--- src/rtl/ysyx_22040386_mem_arbiter_pkg.sv ---
// Shared encodings for the IFU/MEMU memory-port arbiter.
package ysyx_22040386_mem_arbiter_pkg;

  typedef enum logic [1:0] {
    ST_IDLE = 2'd0,
    ST_REQ  = 2'd1,
    ST_WAIT = 2'd2
  } arb_state_e;

  typedef enum logic {
    OWN_IF = 1'b0,
    OWN_D  = 1'b1
  } arb_owner_e;

  localparam int STREAK_W = 4;

endpackage

--- src/rtl/ysyx_22040386_arb_streak.sv ---
// Saturating count of back-to-back data grants taken while a fetch was waiting.
module ysyx_22040386_arb_streak
  import ysyx_22040386_mem_arbiter_pkg::*;
#(
  parameter int MAX = 4
) (
  input  logic clk,
  input  logic rst,
  input  logic inc,
  input  logic clr,
  output logic at_max
);

  localparam logic [STREAK_W-1:0] MAX_C = STREAK_W'(MAX);

  logic [STREAK_W-1:0] count;

  always_ff @(posedge clk or posedge rst) begin
    if (rst) begin
      count <= '0;
    end else if (clr) begin
      count <= '0;
    end else if (inc && count != MAX_C) begin
      count <= count + 1'b1;
    end
  end

  assign at_max = (count == MAX_C);

endmodule

--- src/rtl/ysyx_22040386_mem_arbiter.sv ---
// Shares one memory port between instruction fetch and load/store, one transaction at a time.
// Data wins ties unless fetch has been passed over STREAK_MAX times in a row.
module ysyx_22040386_mem_arbiter
  import ysyx_22040386_mem_arbiter_pkg::*;
#(
  parameter int ADDR_W     = 64,
  parameter int DATA_W     = 64,
  parameter int STREAK_MAX = 4
) (
  input  logic                i_ARB_clk,
  input  logic                i_ARB_rst,
  input  logic                i_ARB_if_req,
  input  logic [ADDR_W-1:0]   i_ARB_if_addr,
  output logic                o_ARB_if_gnt,
  output logic                o_ARB_if_rvalid,
  output logic [DATA_W-1:0]   o_ARB_if_rdata,
  input  logic                i_ARB_d_req,
  input  logic                i_ARB_d_we,
  input  logic [ADDR_W-1:0]   i_ARB_d_addr,
  input  logic [DATA_W-1:0]   i_ARB_d_wdata,
  input  logic [DATA_W/8-1:0] i_ARB_d_wmask,
  output logic                o_ARB_d_gnt,
  output logic                o_ARB_d_rvalid,
  output logic [DATA_W-1:0]   o_ARB_d_rdata,
  output logic                o_ARB_m_valid,
  output logic                o_ARB_m_we,
  output logic [ADDR_W-1:0]   o_ARB_m_addr,
  output logic [DATA_W-1:0]   o_ARB_m_wdata,
  output logic [DATA_W/8-1:0] o_ARB_m_wmask,
  input  logic                i_ARB_m_ready,
  input  logic                i_ARB_m_rvalid,
  input  logic [DATA_W-1:0]   i_ARB_m_rdata
);

  arb_state_e          state, state_nxt;
  arb_owner_e          owner;
  logic                we_q;
  logic [ADDR_W-1:0]   addr_q;
  logic [DATA_W-1:0]   wdata_q;
  logic [DATA_W/8-1:0] wmask_q;
  logic                grant_if, grant_d;
  logic                streak_at_max;
  logic                resp;

  always_ff @(posedge i_ARB_clk or posedge i_ARB_rst) begin
    if (i_ARB_rst) state <= ST_IDLE;
    else           state <= state_nxt;
  end

  always_comb begin
    state_nxt = state;
    grant_if  = 1'b0;
    grant_d   = 1'b0;
    case (state)
      ST_IDLE: begin
        // Fetch only beats a pending data request once the streak is exhausted.
        if (i_ARB_d_req && !(i_ARB_if_req && streak_at_max)) begin
          grant_d   = 1'b1;
          state_nxt = ST_REQ;
        end else if (i_ARB_if_req) begin
          grant_if  = 1'b1;
          state_nxt = ST_REQ;
        end
      end
      ST_REQ:  if (i_ARB_m_ready)  state_nxt = ST_WAIT;
      ST_WAIT: if (i_ARB_m_rvalid) state_nxt = ST_IDLE;
      default: state_nxt = ST_IDLE;
    endcase
  end

  always_ff @(posedge i_ARB_clk or posedge i_ARB_rst) begin
    if (i_ARB_rst) begin
      owner   <= OWN_IF;
      we_q    <= 1'b0;
      addr_q  <= '0;
      wdata_q <= '0;
      wmask_q <= '0;
    end else if (grant_d) begin
      owner   <= OWN_D;
      we_q    <= i_ARB_d_we;
      addr_q  <= i_ARB_d_addr;
      wdata_q <= i_ARB_d_wdata;
      wmask_q <= i_ARB_d_wmask;
    end else if (grant_if) begin
      owner   <= OWN_IF;
      we_q    <= 1'b0;
      addr_q  <= i_ARB_if_addr;
      wdata_q <= '0;
      wmask_q <= '0;
    end
  end

  ysyx_22040386_arb_streak #(
    .MAX (STREAK_MAX)
  ) u_streak (
    .clk    (i_ARB_clk),
    .rst    (i_ARB_rst),
    .inc    (grant_d & i_ARB_if_req),
    .clr    (grant_if | (grant_d & ~i_ARB_if_req)),
    .at_max (streak_at_max)
  );

  assign o_ARB_if_gnt  = grant_if;
  assign o_ARB_d_gnt   = grant_d;
  assign o_ARB_m_valid = (state == ST_REQ);
  assign o_ARB_m_we    = we_q;
  assign o_ARB_m_addr  = addr_q;
  assign o_ARB_m_wdata = wdata_q;
  assign o_ARB_m_wmask = wmask_q;

  // Responses only count in WAIT; read data is zeroed for the side that does not own the bus.
  assign resp            = (state == ST_WAIT) && i_ARB_m_rvalid;
  assign o_ARB_if_rvalid = resp && (owner == OWN_IF);
  assign o_ARB_d_rvalid  = resp && (owner == OWN_D);
  assign o_ARB_if_rdata  = (state == ST_WAIT && owner == OWN_IF) ? i_ARB_m_rdata : '0;
  assign o_ARB_d_rdata   = (state == ST_WAIT && owner == OWN_D)  ? i_ARB_m_rdata : '0;

endmodule

--- config.mk ---
export PLATFORM = asap7
export DESIGN_NAME = ysyx_22040386_mem_arbiter
export DESIGN_NICKNAME = d
export VERILOG_FILES = /design/src/rtl/ysyx_22040386_mem_arbiter_pkg.sv /design/src/rtl/ysyx_22040386_arb_streak.sv /design/src/rtl/ysyx_22040386_mem_arbiter.sv
export SDC_FILE = /design/constraint.sdc
export NUM_CORES = 1
export LEC_CHECK = 0
export BUFFER_PORTS_ARGS = -buffer_cell BUFx4_ASAP7_75t_R
export CAP_MARGIN = 15
export CORE_ASPECT_RATIO = 0.5
export CORE_MARGIN = 1
export CORE_UTILIZATION = 39
export CORNER = TC
export DETAILED_ROUTE_END_ITERATION = 8
export GPL_ROUTABILITY_DRIVEN = 1
export HOLD_SLACK_MARGIN = 12.0
export PLACE_DENSITY = 0.77
export SYNTH_ARGS = -nofsm -noshare
export SYNTH_HDL_FRONTEND = slang
export SYNTH_SLANG_ARGS = --single-unit
--- constraint.sdc ---
# times in ps, capacitances in fF
create_clock -name i_ARB_clk -period 490 [get_ports i_ARB_clk]
set_clock_uncertainty 20 [all_clocks]
set_input_delay 24.5 -clock i_ARB_clk [delete_from_list [all_inputs] [get_ports i_ARB_clk]]
set_output_delay 24.5 -clock i_ARB_clk [all_outputs]
set_load 5 [all_outputs]
==> results.md, run 1 <==
- The number of nets still failing antenna checks after routing is 0.
- After the flow finishes, the layout carries non-filler instances totaling 2285.
- The tree is rooted in a BUFx8_ASAP7_75t_R.
- The number of global-route vias before repair is 12500.
- In this run the biggest area consumer among cell types represents 45.1% of the synthesized area.
- The path type of the worst setup path is register to register.
- The highest ir drop seen on vdd is 7180 uV.
- The M3 layer wire length in the routed design is 2.72 mm.
- In this run the worst hold path is classified as input port to register.
- Setup repair after global routing left no endpoint under its margin.
- The final hold violation count was 0.
- The number of CTS-inserted buffers is 17.
- The minimum clock period after layout is 432 ps.
- The first routing iteration left 355 violations.
- The final net count is 2453.
- The wire length of the first global-routing pass is 6.66 mm.
- The post-route netlist has 66.4% of its cells at a drive strength greater than 1.
- The cell leakage power is 211 nW.
- Across every metal layer, demand over resource in global routing totals 13.6%.
- Summed over all instances, the cell type with the most area after synthesis is DFFASRHQNx1_ASAP7_75t_R.
- The synthesized flop and latch total is 144.
- The most numerous cell in the Yosys netlist is INVx1_ASAP7_75t_R.
- The total count of max-transition violations in the final report was 0.
- The placed cell count is 1565.
- The measured slew at the worst slew-check pin is 242 ps.
- The power consumption is 2.90 mW.
- The number of DRC violations after detailed routing is 0.
- 541 I/O pins were placed.
- The M4 wirelength from detailed routing is 549 um.
- The critical path endpoint category is a register.
- In this run the standard cell core region covers 302 um^2.
- The die extent in y is 14.5 um.
- The flow ran to the end, and the final reports show no timing, DRC or antenna violations.
- After synthesis, the cell types taking the most area are DFFASRHQNx1_ASAP7_75t_R 45%, AOI221x1_ASAP7_75t_R 11%, AND2x2_ASAP7_75t_R 9.4%, INVx1_ASAP7_75t_R 7.7%, AO22x2_ASAP7_75t_R 6.0%.
- The maximum count of clock buffers along a single path is 2.
- The CTS tree is built.
- After synthesis, the share of flip-flops with an asynchronous set or reset is 100%.
- The share of the synthesized area in compound gates (AO/OA/AOI/OAI) is 20.1%.
- The power density relative to cell area is 12300 mW/mm^2.
- The post-synthesis cell area is 121 um^2.
- For the worst-skew pair, the clock arrives at the later sink with an insertion delay of 79 ps.
- After synthesis, the mean cell area works out to 0.142 um^2.
- For this run, the leading register cell type out of synthesis is DFFASRHQNx1_ASAP7_75t_R.
- The congestion estimate from routability-driven global placement came to 0.572.
- The number of detailed-routing iterations run before antenna repair is 4.
- Using the TritonRoute via totals, the vias-per-cell ratio works out to 6.43.
- After Yosys synthesis, XOR and XNOR cells account for 0.132% of the synthesized area.
- Summing the sequential cell areas from Yosys gives 45.1% of the chip area.
- The reported max-cap violation count is 0.
- Dividing the final minimum period by the clock period gives 88.2%.
- Counting instances, the worst hold path has a depth of 6.
- The count of input and output buffers is 540.
- For this run, the number of Yosys warnings is 1.
- Once the floorplan was initialized, standard cells occupied 40.0% of the core.
- The detailed-routing wirelength on M2 is 1.42 mm.
- Data on the critical path is required at its endpoint by 540 ps.
- The per-cell routed wire length is 2.29 um.
- For this block, the routed nets add up to 5.24 mm of wire.
- Once routing completed, OpenROAD measured the worst setup slack at 57.9 ps.
- The post-place setup slack is 103 ps.
- The highest clock rate is 2310 MHz.
- The gate count of the mapped netlist is 856.
- Along the worst path, the maximum fanout reaches 64.
- The number of levels in the clock H-tree is 4.
- The total vias in the final route is 14700.
- For this run the aggregate overflow at the end of global routing stands at 0.
- The depth of the most critical reg-to-reg path is 6.
- Setup violations remaining at the end of the flow were counted as 0.
- By count the netlist is led by 213 x INVx1_ASAP7_75t_R, 144 x DFFASRHQNx1_ASAP7_75t_R, 130 x AND2x2_ASAP7_75t_R, 67 x NOR2x1_ASAP7_75t_R.
- The tree built by TritonCTS fans out to 144 sinks.
- Measured along the x axis, the die boundary spans 26.9 um.
- The number of standard-cell rows in the floorplan is 45.
- The post-synthesis share of cell area spent on and, or, nand and nor gates is 21.0%.
- The dominant combinational cell family by area after synthesis is simple AND/OR/NAND/NOR gates.
- The number of different library cells used by synthesis comes to 27.
- The floorplan die area is 389 um^2.
- The critical path launch point type is a register.
- Once detailed placement completed, the half-perimeter wirelength came to 3.11 mm.
- The post-synthesis share of cell area spent on full adders, half adders and majority gates is 0%.
- Clock-pin slew was measured on the worst setup and hold paths at 13 ps.
- Data on the critical path arrives at its endpoint at 482 ps.
- The pin count of the biggest net entering global routing is 111.
- Summed over all failing endpoints, the final setup total negative slack is 0 ps.
- The antenna cell count is 0.
- Headroom to the max-slew limit came out at 24.3%.
- From synthesis to final layout, the design area changed by 95.4%.
kinds of logic after synthesis:
kind of cell	Yosys count
compound gates	147
xor+xnor	1
buf+inv	288
flops	144
other cells	1
simple gates	275
cell type report:
type                    instances  area [um^2]
multi-input cells             423         49.9
well taps                      90         2.62
tie cells                     144         6.30
clock buffers                  21         5.93
fillers                      1175         65.8
clock inverters                11         1.59
repair buffers               1238          106
inverters                     214         9.42
flip-flops and latches        144         54.6
power by group:
group	switching (mW)	internal, mW
Sequential	0.103	0.576
Combinational	0.940	0.833
Clock	0.180	0.269
what timing repair did:
action	in CTS	in global routing
hold endpoints to repair	220	219
resized for setup	0	0
setup buffers	0	0
setup endpoints to repair	0	0
hold buffers	321	367
through the flow:
step                hold slack [ps]  area [um^2]  util (%)
global placement               37.4          179      59.2
floorplan                      12.4          127         -
detailed placement             37.5          179      59.2
CTS                           -40.3          210      69.4
finish                         12.2          237      78.3
global route                   12.2          237      78.3
worst max-delay path, stage by stage, from the launching register on:
cell                     delay, ps
DFFASRHQNx1_ASAP7_75t_R         76
NAND2x2_ASAP7_75t_R             15
OR4x2_ASAP7_75t_R               74
NAND3x2_ASAP7_75t_R             31
BUFx3_ASAP7_75t_R              100
AOI221x1_ASAP7_75t_R            46
BUFx2_ASAP7_75t_R               33
worst paths after layout:
check	startpoint	to	slack [ps]
worst max register to register	u_streak.count[0]$_DFFE_PP0P_	o_ARB_m_addr[43]$_DFFE_PP0P_	58
worst min register to register	owner$_DFFE_PP0P_	owner$_DFFE_PP0P_	62
max in group asynchronous	i_ARB_rst	o_ARB_m_wdata[7]$_DFFE_PP0P_	275
min in group asynchronous	i_ARB_rst	o_ARB_m_addr[24]$_DFFE_PP0P_	18
worst max-delay path	u_streak.count[0]$_DFFE_PP0P_	o_ARB_m_addr[43]$_DFFE_PP0P_	58
worst min-delay path	i_ARB_d_addr[54]	o_ARB_m_addr[54]$_DFFE_PP0P_	12
cell usage in the layout, fill, tap and decap left out:
| cell | count |
|---|---|
| AND5x1_ASAP7_75t_R | 2 |
| BUFx2_ASAP7_75t_R | 689 |
| AND4x1_ASAP7_75t_R | 64 |
| DFFASRHQNx1_ASAP7_75t_R | 144 |
| AO22x2_ASAP7_75t_R | 50 |
| BUFx8_ASAP7_75t_R | 3 |
| AND3x1_ASAP7_75t_R | 6 |
| NAND2x1_ASAP7_75t_R | 1 |
| XNOR2x2_ASAP7_75t_R | 1 |
| AOI221x1_ASAP7_75t_R | 64 |
| NOR2x1_ASAP7_75t_R | 67 |
| OAI21x1_ASAP7_75t_R | 2 |
| AND2x2_ASAP7_75t_R | 130 |
| OR4x2_ASAP7_75t_R | 1 |
| AOI21x1_ASAP7_75t_R | 1 |
| INVx1_ASAP7_75t_R | 212 |
| AO21x1_ASAP7_75t_R | 6 |
| BUFx6f_ASAP7_75t_R | 3 |
| BUFx4_ASAP7_75t_R | 540 |
| OA211x2_ASAP7_75t_R | 1 |
| INVx5_ASAP7_75t_R | 3 |
| BUFx16f_ASAP7_75t_R | 16 |
| BUFx3_ASAP7_75t_R | 7 |
| NAND3x2_ASAP7_75t_R | 1 |
| AO22x1_ASAP7_75t_R | 23 |
| TIEHIx1_ASAP7_75t_R | 144 |
| NAND2x2_ASAP7_75t_R | 1 |
| AND2x4_ASAP7_75t_R | 1 |
| INVx4_ASAP7_75t_R | 3 |
| INVx2_ASAP7_75t_R | 1 |
| BUFx10_ASAP7_75t_R | 1 |
| INVx6_ASAP7_75t_R | 4 |
| CKINVDCx5p33_ASAP7_75t_R | 2 |
| OR3x1_ASAP7_75t_R | 1 |
flip-flops by register name, indices dropped and copies added (netlist names):
name / cells
o_ARB_m_addr: 64
o_ARB_m_wdata: 64
o_ARB_m_we: 1
o_ARB_m_wmask: 8
owner: 1
state: 2
u_streak.count: 4
per-layer routing:
| metal | vias to the layer above | global-route usage, % |
|---|---|---|
| M1 | 5290 | - |
| M2 | 7554 | 25.0 |
| M3 | 1354 | 28.8 |
| M4 | 488 | 4.57 |
| M5 | 2 | 8.10 |
| M6 | 0 | 0 |
| M7 | - | 0 |
Power figures use the tool's default switching activity.
==> run 2, diff against run 1 <==
Settings changed: CELL_PAD_IN_SITES_DETAIL_PLACEMENT from default to 1, CELL_PAD_IN_SITES_GLOBAL_PLACEMENT from default to 1, CORE_UTILIZATION 39 to 35, PLACE_DENSITY 0.77 to 0.89.
==> run 2 against run 1 <==
Effect of this change:
- maximum frequency down 9.8%
- worst hold slack worse by 0.64 ps
- non-clock buffer count shrank 10
- sequential power increased by 2%
==> results.md, run 2 (synthesized netlist as in run 1, its figures left out) <==
- The run finished with clean final reports.
- The first global-routing pass estimated 7.72 mm of wire.
- The clock reaches the later pin of the worst-skew pair after 79 ps.
- The number of global-route vias before repair is 13300.
- The total global-route track usage is 14.6%.
- The H-tree generated during clock tree synthesis spans 4 levels.
- The number of antenna diodes in the final layout is 0.
- In this run the worst hold path is classified as input port to register.
- Counting the buffers created by CTS gives 17.
- The maximum count of clock buffers along a single path is 2.
- The final routed wirelength across all metal layers is 6.91 mm.
- The number of nets still failing antenna checks after routing is 0.
- The post-route clock period utilization is 97.7%.
- Based on the critical path, the design can be clocked at up to 2090 MHz.
- The iteration-0 DRC count of the detailed router is 253.
- Measured against its own limit, the worst slew margin works out to 29.1%.
- The half-perimeter wire length of the detailed placement result is 3.49 mm.
- For the pin with the worst max-slew slack, the measured transition is 227 ps.
- The number of top-level pins is 541.
- The area of the placeable core is 340 um^2.
- The cell at the root of the clock tree is BUFx8_ASAP7_75t_R.
- The signed area change from the synthesized netlist to the final layout is 96.0%.
- The worst path setup slack after routing is 11.0 ps.
- Entering global routing, the biggest net connects 82 pins.
- The total area of sequential cells is 54.6 um^2.
- The minimum clock period after layout is 479 ps.
- The path type of the worst setup path is register to output pin.
- The x dimension of the die is 28.3 um.
- In the final layout, the multi-input gates occupy 49.9 um^2.
- The highest ir drop seen on vdd is 5060 uV.
- The number of DRC violations after detailed routing is 0.
- The CTS tree is built.
- The clock sink count is 144.
- The most common cell after layout, fill and taps aside is BUFx2_ASAP7_75t_R.
- The total congestion overflow is 0.
- Fill cells in the final layout number 2925.
- The first detailed-routing pass ran for 4 iterations.
- STA puts the critical path data arrival time at 434 ps.
- At the end of routability-driven placement, the weighted congestion stood at 0.596.
- The critical path's top delay family is buffers and inverters.
- Of all nets on the critical path, the largest fanout is 41.
- The worst hold slack across all endpoints is 11.6 ps.
- The number of standard-cell rows in the floorplan is 48.
- The final hold violation count is 0.
- The die is 15.2 um tall.
- The final-report setup violation count is 0.
- After detailed routing, the average wire length per cell comes to 3.00 um.
- The placed cell count is 1604.
- The cell leakage power is 212 nW.
- After routing, the total negative slack on setup checks comes to 0 ps.
- Setup repair after global routing left no endpoint under its margin.
- The worst endpoint required time is 446 ps.
- The post-route netlist has 66.3% of its cells at a drive strength greater than 1.
- The total count of max-transition violations in the final report was 0.
- The count of buffering cells on the critical path with inverters included is 3.
- Across the run, the number of max-cap violations was 0.
- On the worst path, the slowest cell contributes a delay of 90 ps.
- STA classifies the critical path startpoint as a register.
- The final standard cell count with taps included and fillers excluded is 2306.
- The post-place setup slack is 82.4 ps.
- The clock transition time at the flip-flop clock pins of the worst setup and hold paths is 15 ps.
- The detailed router placed 15600 vias in this run.
- The mean number of vias per cell is 6.77.
- In the layout the commonest cells are 670 x BUFx2_ASAP7_75t_R, 540 x BUFx4_ASAP7_75t_R, 212 x INVx1_ASAP7_75t_R.
- The number of gates resized after CTS was 0.
- Input and output buffers added on the ports amount to 540.
- The final net count is 2443.
- STA classifies the critical path endpoint as an output pin.
- The floorplan step defined a die boundary enclosing 429 um^2.
- The power density relative to cell area is 12600 mW/mm^2.
- The highest-delay cell along the critical path is OR4x2_ASAP7_75t_R.
- Walking the worst path, the cells encountered are NAND2x2 -> OR4x2 -> BUFx3 -> AO21x1 -> INVx1 -> BUFx4.
- The starting density of the core is 35.6%.
-- run 2: changes by cell type in the layout (fill, tap and decap cells not counted), moves of 2 or more --
cell                delta
INVx3_ASAP7_75t_R      +2
BUFx10_ASAP7_75t_R     +2
BUFx8_ASAP7_75t_R      -2
BUFx6f_ASAP7_75t_R     +2
BUFx3_ASAP7_75t_R      +4
BUFx2_ASAP7_75t_R     -19
-- run 2: per-stage QoR --
step                      instance area (um^2)  utilization [%]  power, mW
after detailed placement                   181             53.2       2.11
after CTS                                  213             62.5       2.74
after global routing                       237             69.8       3.05
after floorplan                            127                -       1.64
after global placement                     181             53.2       2.08
final                                      237             69.8       2.99
-- run 2: repair_timing --
item / CTS / global route
setup buffers: 0 / 0
hold buffers: 329 / 341
endpoints found under the hold margin: 221 / 220
-- run 2: worst paths after layout --
path / endpoint / depth (start not counted) / start / slack, ps
worst min register to register: owner$_DFFE_PP0P_ / 2 / owner$_DFFE_PP0P_ / 62
min in group asynchronous: o_ARB_m_wdata[5]$_DFFE_PP0P_ / 5 / i_ARB_rst / 14
max in group asynchronous: o_ARB_m_addr[39]$_DFFE_PP0P_ / 6 / i_ARB_rst / 290
worst max register to register: o_ARB_m_addr[10]$_DFFE_PP0P_ / 6 / u_streak.count[0]$_DFFE_PP0P_ / 33
worst min-delay path: o_ARB_m_addr[40]$_DFFE_PP0P_ / 6 / i_ARB_d_addr[40] / 12
worst max-delay path: o_ARB_if_gnt / 6 / u_streak.count[0]$_DFFE_PP0P_ / 11
-- run 2: report_power, final --
part,total [mW],internal (mW),switching [mW]
Clock,0.452,0.257,0.195
Sequential,0.690,0.576,0.114
Combinational,1.85,0.841,1.01
Total,2.99,1.67,1.32
-- run 2: final cells by class --
class,count,share of cell area (%)
Inverter,214,3.97
Timing Repair Buffer,1228,44.7
Multi-Input combinational cell,423,21.0
Clock inverter,14,0.896
Tap cell,121,1.49
Sequential cell,144,23.0
Tie cell,144,2.65
Clock buffer,18,2.32
-- run 2: worst register-to-register path: cells and delay by family, from the launching register on --
kind / cells / stage delay [ps]
buffers and inverters: 2 / 139
DFF: 1 / 80
and+or+nand+nor: 3 / 146
AOI/OAI and AO/OA: 1 / 64
-- run 2: layer usage --
metal  wire [um]  vias up  track usage (%)
M5           671        4             7.85
M7             4        -                0
M6             1        2           0.0438
M1             -     5271                -
M4           721      538             4.16
M3          3580     1508             33.7
M2          1930     8284             25.2
==> run 3, diff against run 2 <==
Settings changed: BUFFER_PORTS_ARGS -buffer_cell BUFx4_ASAP7_75t_R to default, CORE_UTILIZATION 35 to 40, DONT_BUFFER_PORTS from default to 1, PLACE_DENSITY 0.89 to 0.77, SKIP_LAST_GASP from default to 1.
==> run 3 against run 2 <==
Effect of this change:
- the run now ends with negative hold slack unresolved
- setup slack gained 37 ps
- non-clock buffer count is 748 lower
- combinational power is 23% lower
- worst hold slack worse by 51 ps
- largest power group unchanged
- cell area down 30%
- count of clock-buffer cells in the layout unchanged
- via count fell by 27%
- critical endpoint is now o_ARB_d_gnt
- final cell count fell by 34%
- maximum frequency grew 8.3%
==> results.md, run 3 (synthesized netlist as in run 1, its figures left out) <==
- The count of input and output buffers is 0.
- The routed layout has 11300 vias.
- The clock drives 144 sinks.
- The logic gate share of total power is 55.9%.
- The checks that failed: negative hold slack.
- Global routing finished with a remaining overflow of 0.
- Setup repair after global routing left no endpoint under its margin.
- The cell at the root of the clock tree is BUFx8_ASAP7_75t_R.
- Once the floorplan was initialized, standard cells occupied 40.6% of the core.
- The clock transition time at the flip-flop clock pins of the worst setup and hold paths is 14 ps.
- The per-cell routed wire length is 3.14 um.
- For hold timing, the worst endpoint is o_ARB_m_wdata[0]$_DFFE_PP0P_.
- The die covers 381 um^2.
- TritonCTS built the clock tree.
- The min-delay analysis places its worst path in the category input port to register.
- The placed cell count is 1024.
- The area of the placeable core is 299 um^2.
- The critical path in this run is classified as register to output pin.
- Once detailed placement completed, the half-perimeter wirelength came to 2.74 mm.
- In this run, flip-flops and latches consume 26.7% of the power.
- The maximum count of clock buffers along a single path is 2.
- Relative to the synthesized area, the layout overhead comes to 37.4%.
- The launch instance of the worst min-delay path is i_ARB_d_wdata[0].
- The number of levels in the clock H-tree is 4.
- Derived from the worst setup path, the maximum achievable clock frequency is 2260 MHz.
- The run finished, with violations left.
- The worst register-to-register path begins at state[0]$_DFFE_PP0P_.
- The top cell types in the final layout, fill and taps aside, are 470 x BUFx2_ASAP7_75t_R, 212 x INVx1_ASAP7_75t_R, 144 x DFFASRHQNx1_ASAP7_75t_R, 144 x TIEHIx1_ASAP7_75t_R, 130 x AND2x2_ASAP7_75t_R.
- In this run the power spent charging and discharging nets is 1.18 mW.
- Summed over all failing endpoints, the final setup total negative slack is 0 ps.
- The total count of max-transition violations in the final report came to 0.
- The detailed router put a total of 1.27 mm of wire on M2.
- The total global-route track usage is 12.3%.
- Dividing the detail-routed via count by the number of cells gives 7.43.
- Measured in cells, the most critical reg-to-reg path has a length of 7.
- The measured slew at the worst slew-check pin is 298 ps.
- The congestion estimate from routability-driven global placement came to 0.590.
- The number of detailed-routing iterations run before antenna repair is 4.
- The number of global-route vias before repair is 9746.
- Net switching is 46.5% of the power.
- The final hold violation count is 107.
- The number of standard-cell rows in the floorplan is 45.
- The start point of the critical path is u_streak.count[0]$_DFFE_PP0P_.
- Leaving out fill and tap cells, the most frequent cell in the layout is BUFx2_ASAP7_75t_R.
- The worst reg2reg path endpoint is o_ARB_m_wdata[35]$_DFFE_PP0P_.
- In this run, post-CTS repair resized a total of 0 instances.
- The post-route clock period utilization is 90.3%.
- The end-of-flow core utilization is 55.8%.
- Counting the buffers created by CTS gives 17.
- The reported max-cap violation count is 0.
- The worst setup path is captured at an output pin.
- The internal reg-to-reg setup slack is 55 ps.
- The critical path launch point type is a register.
- In this run the post-CTS setup repair buffer count came out at 0.
- The power share of the clock group is 17.3%.
- The M4 wirelength from detailed routing is 547 um.
- The worst path needs 442 ps of the cycle, external delays included.
- The cell leakage power is 118 nW.
- Wire segments on M3 add up to 2.42 mm in the final route.
- The arrival time of the worst setup path is 398 ps.
- In this run the horizontal extent of the chip is 26.6 um.
- The number of DRC violations after detailed routing is 0.
- Summed over all layers, the routed wires come to 4.80 mm.
- For the worst setup path, the data required time is 446 ps.
- The die extent in y is 14.3 um.
- Along the worst path, the maximum fanout reaches 74.
- The final net count is 1695.
- The number of top-level pins is 541.
- The final standard cell count with taps included and fillers excluded is 1527.
- The final-report setup violation count is 0.
- The number of nets still failing antenna checks after routing is 0.
- The clock reaches the later pin of the worst-skew pair after 79 ps.
- VDD sags by at most 6840 uV.
- The internal power is 1.36 mW.
- Across all hold checks on the routed design, the worst slack comes to -39.4 ps.
- In this run the tightest slew margin relative to its limit is 7.00%.
- Entering global routing, the biggest net connects 105 pins.
- After the first detailed-routing iteration, the DRC count stood at 242.
- Cells with a size suffix above 1 make up 48.7% of the layout.
- 0 antenna diodes ended up in the layout.
- The worst hold path was traced through 3 stages.
- The wire length of the first global-routing pass is 5.81 mm.
- The power density relative to cell area is 15300 mW/mm^2.
==> run 3: cell count changes in the layout (fill, tap and decap cells not counted), sizes merged <==
cell     change
CKINVDC      +3
INV          -3
BUF        -748
==> run 3: worst max path at each step <==
| stage | to | depth (start not counted) |
|---|---|---|
| 2_1_floorplan | o_ARB_m_addr[0]$_DFFE_PP0P_ | 1 |
| 3_3_place_gp | owner$_DFFE_PP0P_ | 5 |
| 3_5_place_dp | o_ARB_m_wdata[53]$_DFFE_PP0P_ | 4 |
| 4_1_cts | o_ARB_d_gnt | 4 |
| 5_1_grt | o_ARB_d_gnt | 4 |
| 6_report | o_ARB_d_gnt | 5 |
==> run 3: repair_timing <==
action,CTS,global route
setup endpoints to repair,0,0
hold buffers,214,257
hold endpoints to repair,242,242
==> run 3: layout make-up <==
| cell class | count | area [um^2] |
|---|---|---|
| fillers | 2139 | 132 |
| repair buffers | 480 | 35.6 |
| multi-input cells | 423 | 49.9 |
| inverters | 214 | 9.42 |
| clock buffers | 18 | 5.38 |
| well taps | 90 | 2.62 |
| flip-flops and latches | 144 | 54.6 |
| tie cells | 144 | 6.30 |
| clock inverters | 14 | 2.70 |
==> run 3: metal layers <==
| layer | share of wire, % | GRT usage (%) | vias to the layer above |
|---|---|---|---|
| M1 | - | - | 3774 |
| M2 | 26 | 21.2 | 6003 |
| M3 | 50 | 25.0 | 1098 |
| M4 | 11 | 4.97 | 444 |
| M5 | 11 | 8.91 | 16 |
| M6 | 0.38 | 0.515 | 6 |
| M7 | 0 | 0 | - |
==> run 3: power groups by stage <==
stage | combinational [mW] | sequential (mW) | clock (mW)
after detailed placement | 1.01 | 0.671 | 0
after global routing | 1.46 | 0.684 | 0.454
final | 1.42 | 0.679 | 0.440
after CTS | 1.17 | 0.668 | 0.435
after floorplan | 0.981 | 0.657 | 0
after global placement | 0.999 | 0.670 | 0
==> run 3: critical path: stages, from the launching register on <==
cell,delay (ps)
DFFASRHQNx1_ASAP7_75t_R,76
NAND2x2_ASAP7_75t_R,15
OR4x2_ASAP7_75t_R,53
NAND3x2_ASAP7_75t_R,21
INVx2_ASAP7_75t_R,77
BUFx3_ASAP7_75t_R,61
==> run 3: metrics by stage <==
stage | power, mW | area (um^2) | setup WS, ps
after global routing | 2.60 | 166 | 29.3
final | 2.54 | 166 | 47.6
after detailed placement | 1.68 | 124 | 120
after floorplan | 1.64 | 127 | 55.8
after CTS | 2.28 | 148 | 54.3
after global placement | 1.67 | 124 | 126
